[src/rtl/muldiv_unit.sv]
`timescale 1ns/1ps
// Iterative radix-2 multiply/divide unit: one shift-add or restoring
// shift-subtract step per cycle on operand magnitudes, signs fixed at the end.
module muldiv_unit #(
    parameter int WIDTH = 32
) (
    input  logic             clk,
    input  logic             reset,
    input  logic             start,
    input  logic [1:0]       op,
    input  logic [WIDTH-1:0] a,
    input  logic [WIDTH-1:0] b,
    output logic             busy,
    output logic             done,
    output logic             div_zero,
    output logic [WIDTH-1:0] hi,
    output logic [WIDTH-1:0] lo
);

    localparam int CW = $clog2(WIDTH + 1);

    typedef enum logic [1:0] {
        IDLE = 2'd0,
        RUN  = 2'd1,
        FIN  = 2'd2
    } state_t;

    state_t state_q, state_d;
    logic [CW-1:0] cnt_q, cnt_d;
    logic [WIDTH-1:0] acc_q, acc_d, aux_q, aux_d, opd_q, opd_d;
    logic [WIDTH-1:0] hi_q, hi_d, lo_q, lo_d;
    logic is_div_q, is_div_d, negq_q, negq_d, negr_q, negr_d;
    logic dz_q, dz_d, done_q, done_d, dzo_q, dzo_d;

    logic sgn, a_neg, b_neg;
    logic [WIDTH-1:0] a_mag, b_mag, madd, q_fix, r_fix;
    logic [WIDTH:0] msum, trial, diff;
    logic [2*WIDTH-1:0] prod, prod_fix;

    assign sgn   = ~op[0];
    assign a_neg = sgn & a[WIDTH-1];
    assign b_neg = sgn & b[WIDTH-1];
    assign a_mag = a_neg ? -a : a;
    assign b_mag = b_neg ? -b : b;

    // acc holds the product high half / partial remainder,
    // aux the multiplier bits / dividend bits becoming the quotient
    assign madd  = aux_q[0] ? opd_q : '0;
    assign msum  = {1'b0, acc_q} + {1'b0, madd};
    assign trial = {acc_q, aux_q[WIDTH-1]};
    assign diff  = trial - {1'b0, opd_q};

    assign prod     = {acc_q, aux_q};
    assign prod_fix = negq_q ? -prod : prod;
    assign q_fix    = negq_q ? -aux_q : aux_q;
    assign r_fix    = negr_q ? -acc_q : acc_q;

    always_comb begin
        state_d  = state_q;
        cnt_d    = cnt_q;
        acc_d    = acc_q;
        aux_d    = aux_q;
        opd_d    = opd_q;
        hi_d     = hi_q;
        lo_d     = lo_q;
        is_div_d = is_div_q;
        negq_d   = negq_q;
        negr_d   = negr_q;
        dz_d     = dz_q;
        done_d   = 1'b0;
        dzo_d    = 1'b0;
        unique case (state_q)
            IDLE: begin
                if (start) begin
                    is_div_d = op[1];
                    negq_d   = a_neg ^ b_neg;
                    negr_d   = a_neg;
                    dz_d     = op[1] && (b == '0);
                    cnt_d    = CW'(WIDTH);
                    acc_d    = '0;
                    aux_d    = op[1] ? a_mag : b_mag;
                    opd_d    = op[1] ? b_mag : a_mag;
                    state_d  = (op[1] && (b == '0)) ? FIN : RUN;
                end
            end
            RUN: begin
                cnt_d = cnt_q - CW'(1);
                if (is_div_q) begin
                    if (!diff[WIDTH]) begin
                        acc_d = diff[WIDTH-1:0];
                        aux_d = {aux_q[WIDTH-2:0], 1'b1};
                    end else begin
                        acc_d = trial[WIDTH-1:0];
                        aux_d = {aux_q[WIDTH-2:0], 1'b0};
                    end
                end else begin
                    acc_d = msum[WIDTH:1];
                    aux_d = {msum[0], aux_q[WIDTH-1:1]};
                end
                if (cnt_q == CW'(1)) state_d = FIN;
            end
            FIN: begin
                state_d = IDLE;
                done_d  = 1'b1;
                dzo_d   = dz_q;
                if (!dz_q) begin
                    hi_d = is_div_q ? r_fix : prod_fix[2*WIDTH-1:WIDTH];
                    lo_d = is_div_q ? q_fix : prod_fix[WIDTH-1:0];
                end
            end
            default: state_d = IDLE;
        endcase
    end

    always_ff @(posedge clk or negedge reset) begin
        if (!reset) begin
            state_q  <= IDLE;
            cnt_q    <= '0;
            acc_q    <= '0;
            aux_q    <= '0;
            opd_q    <= '0;
            hi_q     <= '0;
            lo_q     <= '0;
            is_div_q <= 1'b0;
            negq_q   <= 1'b0;
            negr_q   <= 1'b0;
            dz_q     <= 1'b0;
            done_q   <= 1'b0;
            dzo_q    <= 1'b0;
        end else begin
            state_q  <= state_d;
            cnt_q    <= cnt_d;
            acc_q    <= acc_d;
            aux_q    <= aux_d;
            opd_q    <= opd_d;
            hi_q     <= hi_d;
            lo_q     <= lo_d;
            is_div_q <= is_div_d;
            negq_q   <= negq_d;
            negr_q   <= negr_d;
            dz_q     <= dz_d;
            done_q   <= done_d;
            dzo_q    <= dzo_d;
        end
    end

    assign busy     = (state_q != IDLE);
    assign done     = done_q;
    assign div_zero = dzo_q;
    assign hi       = hi_q;
    assign lo       = lo_q;

endmodule

[config.mk]
export PLATFORM = ihp-sg13g2
export DESIGN_NAME = muldiv_unit
export DESIGN_NICKNAME = d
export VERILOG_FILES = /design/src/rtl/muldiv_unit.sv
export SDC_FILE = /design/constraint.sdc
export NUM_CORES = 1
export LEC_CHECK = 0
export ABC_CLOCK_PERIOD_IN_PS = 3550
export BUFFER_PORTS_ARGS = -buffer_cell sg13g2_buf_2
export CAP_MARGIN = 10
export CORE_UTILIZATION = 62
export CTS_BUF_LIST = sg13g2_buf_8 sg13g2_buf_16
export DETAILED_ROUTE_END_ITERATION = 12
export MAX_ROUTING_LAYER = Metal4
export PLACE_DENSITY = 0.93
export SLEW_MARGIN = 20
export SYNTH_ARGS = -nofsm -noshare
export SYNTH_HDL_FRONTEND = slang
export SYNTH_SLANG_ARGS = --single-unit
[constraint.sdc]
create_clock -name clk -period 3.55 [get_ports clk]
set_input_delay 0.71 -clock clk [delete_from_list [all_inputs] [get_ports clk]]
set_output_delay 0.71 -clock clk [all_outputs]
set_load 0.01 [all_outputs]
==> impl_metrics.csv <==
group,metric,value,unit
sta,hold_viol,0,
route,drc_errors,0,
cts,cts_max_path_buffers,3,
cts,hold_buffers,0,
placed_design,dp_hpwl,50600,µm
floorplanning,nWellTaps,0,
layout,layout-drive-gt1-share,9.78,%
floorplanning,core_area,42500,µm²
outcome,violations,"max-fanout violations",
cts,cts_sinks,174,
worst_setup_path,worstPathRequired,3790,ps
worst_setup_path,cp-end-kind,"flop",
yosys,synth_cells,2094,
yosys,syn-mean-instance-area,12.9,µm²
floorplanning,io_pins,136,
route,wl_metal4,7770,µm
cts,cts_root_buffer,"buf_8",
placed_design,place.gp.congestion,0.742,
route,metal3_wirelength,28900,µm
hold_path,min_path_type,"flop to flop",
power_and_ir_drop,total_leakage_power,1030,nW
power_and_ir_drop,ir_drop,0.00934,V
route,drt_wl_total,68200,µm
worst_setup_path,crit_type,"flop to flop",
layout,nets,2337,
route,wl_per_cell,29.9,µm
sta,maxSlewViolCount,0,
sta,tightest_slew,643,ps
global_route,grt_max_degree,17,
yosys,syn_nets,2163,
cts,cts_buffers,49,
route,firstDrtPassIters,5,
placed_design,dp_slack,185,ps
floorplanning,dieArea,59500,µm²
route,num_vias,16300,
yosys,syn_area,27100,µm²
route,via_per_inst,7.14,
global_route,grt_pass1_vias,15000,
sta,skew,9.64,ps
floorplanning,initial_core_util,63.7,%
floorplanning,row_count,54,
cts,cts_tree,"built",
sta,setup_violations,0,
cts,path_clk_slew,30,ps
sta,post-route-min-period,3350,ps
yosys,yosysSeqAreaShare,31.5,%
outcome,status,"finished with violations",
yosys,ys_ff_latch,174,
yosys,yosysUniqueCellTypes,40,
global_route,antenna_found_initial,0,
floorplanning,die_h,244,µm
route,drt_iter0_drc,1855,
worst_setup_path,crit_arrival,3590,ps
sta,drv_fanout,1,
global_route,grt_overflow_total,0,
yosys,synth_warnings,1,
layout,syn_to_final_growth,8.96,%
route,metal2_length,31600,µm
layout,n_antenna_cell,0,
route,dr.max_layer_used,"Metal4",
sta,finalCritPeriodShare,94.3,%
placed_design,io_buffers,135,
cts,htree_num_levels,5,
global_route,grt_first_pass_wirelength,104000,µm
route,ant_nets,0,
cts,insertion_delay,380,ps
global_route,grt_use_total,20.4,%
floorplanning,die_w,244,µm
power_and_ir_drop,power_density,443,nW/µm²
job,maxCapViolCount,0,
sta,setup_tns,0,ps
worst_setup_path,r2r_slack,200,ps
yosys,synthFlopType,"dfrbpq_1",
worst_setup_path,worst_setup_path_start_kind,"flop",
sta,max_slew_margin,74.3,%
worst_setup_path,critPathMaxFanout,8,
sta,layout_setup_ws,204,ps
sta,max_freq,299,MHz
-- cells by family (layout without fill, tap and decap cells) --
logic type / after synthesis / after routing / share of synthesized area, %
mux: 46 / 46 / 3.08
buf+inv: 329 / 515 / 9.43
simple gates: 749 / 749 / 23.3
flops: 174 / 174 / 31.5
xor+xnor: 240 / 240 / 12.9
compound gates: 556 / 556 / 19.9
-- flip-flops by register name, indices dropped and copies added (netlist names) --
signal    count
negr_q        1
div_zero      1
negq_q        1
acc_q        32
aux_q        32
done          1
lo           32
is_div_q      1
hi           32
dz_q          1
opd_q        32
cnt_q         6
state_q       2
-- what timing repair did --
action,CTS,global route
setup endpoints to repair,0,28
endpoints found under the hold margin,0,0
setup buffers,0,8
gates resized for setup,0,2
-- power breakdown --
part | internal [mW] | switching (mW)
Combinational | 2.48 | 4.02
Clock | 1.35 | 0.688
Sequential | 3.91 | 0.613
-- cells in the final DEF, fill, tap and decap left out, types with 6 or more instances in the layout --
master	Yosys	routed
nor4_1	23	23
inv_1	84	98
a221oi_1	29	29
nand3_1	33	33
buf_16	1	16
or2_1	13	13
buf_1	196	221
nand3b_1	7	7
a21o_1	25	25
dfrbpq_1	174	174
xor2_1	53	53
nand2b_1	36	36
a21oi_1	162	162
o21ai_1	292	292
nand4_1	13	13
mux2_1	46	46
buf_8	9	33
nor2b_1	32	32
nand2_1	284	284
xnor2_1	187	187
nor3_1	54	53
nor2_1	184	184
or3_1	6	6
nor4_2	10	10
and3_1	7	7
a22oi_1	46	46
buf_2	25	145
and2_1	27	27
-- final timing paths --
path                                      startpoint                  to  cells past startpoint
worst max-delay path            aux_q[0]$_DFFE_PN0P_  hi[16]$_DFFE_PN0P_                     18
worst min-delay path               hi[5]$_DFFE_PN0P_   hi[5]$_DFFE_PN0P_                      2
worst max register to register  aux_q[0]$_DFFE_PN0P_  hi[16]$_DFFE_PN0P_                     18
worst min register to register     hi[5]$_DFFE_PN0P_   hi[5]$_DFFE_PN0P_                      2
max in group asynchronous                      reset   hi[7]$_DFFE_PN0P_                      5
min in group asynchronous                      reset  lo[10]$_DFFE_PN0P_                      1
-- worst max-delay path: stages (launching register included) --
cell      delay [ps]
dfrbpq_1         250
nor4_2           250
nand4_1          140
buf_2            120
nor4_2           130
and4_1           250
nand4_1          110
buf_2            120
nor4_2           170
and4_2           260
nand2_2           90
nor2_2           100
and4_1           220
nor2b_2          180
a21o_1           250
buf_2            190
nand2_1          100
xnor2_1          140
o21ai_1          130
-- layout make-up --
class                   instances  area (µm²)
clock buffers                  49        1500
clock inverters                14        76.2
fillers                      1878       13000
inverters                      86         472
multi-input cells            1591       16000
flip-flops and latches        174        8520
repair buffers                366        2920
-- per-layer routing --
metal | vias up | track usage, %
Metal5 | - | -
Metal4 | 0 | 2.09
Metal3 | 1281 | 21.9
Metal2 | 7523 | 36.9
Metal1 | 7474 | -
-- metrics by stage --
step           util [%]  power (mW)  hold WS, ps  instance area (µm²)  instances
6_report           69.4        13.1          281                29500       2280
5_1_grt            69.4        13.7          294                29500       2280
2_1_floorplan         -        9.13          272                27100       2094
4_1_cts            69.2        12.8          284                29400       2272
3_5_place_dp       65.5        10.6          275                27900       2209
3_3_place_gp       65.5        10.3          272                27900       2209
-- synth_stat cells (27+ instances only) --
cell      number  area, µm²
xnor2_1      187       2710
buf_1        196       1420
inv_1         84        457
nand2_1      284       2060
a21oi_1      162       1470
xor2_1        53        769
o21ai_1      292       2650
dfrbpq_1     174       8520
and2_1        27        245
nor2_1       184       1340
nand3_1       33        299
nor2b_1       32        290
a22oi_1       46        499
nand2b_1      36        327
mux2_1        46        835
nor3_1        54        490
a221oi_1      29        421
Power figures use the tool's default switching activity.
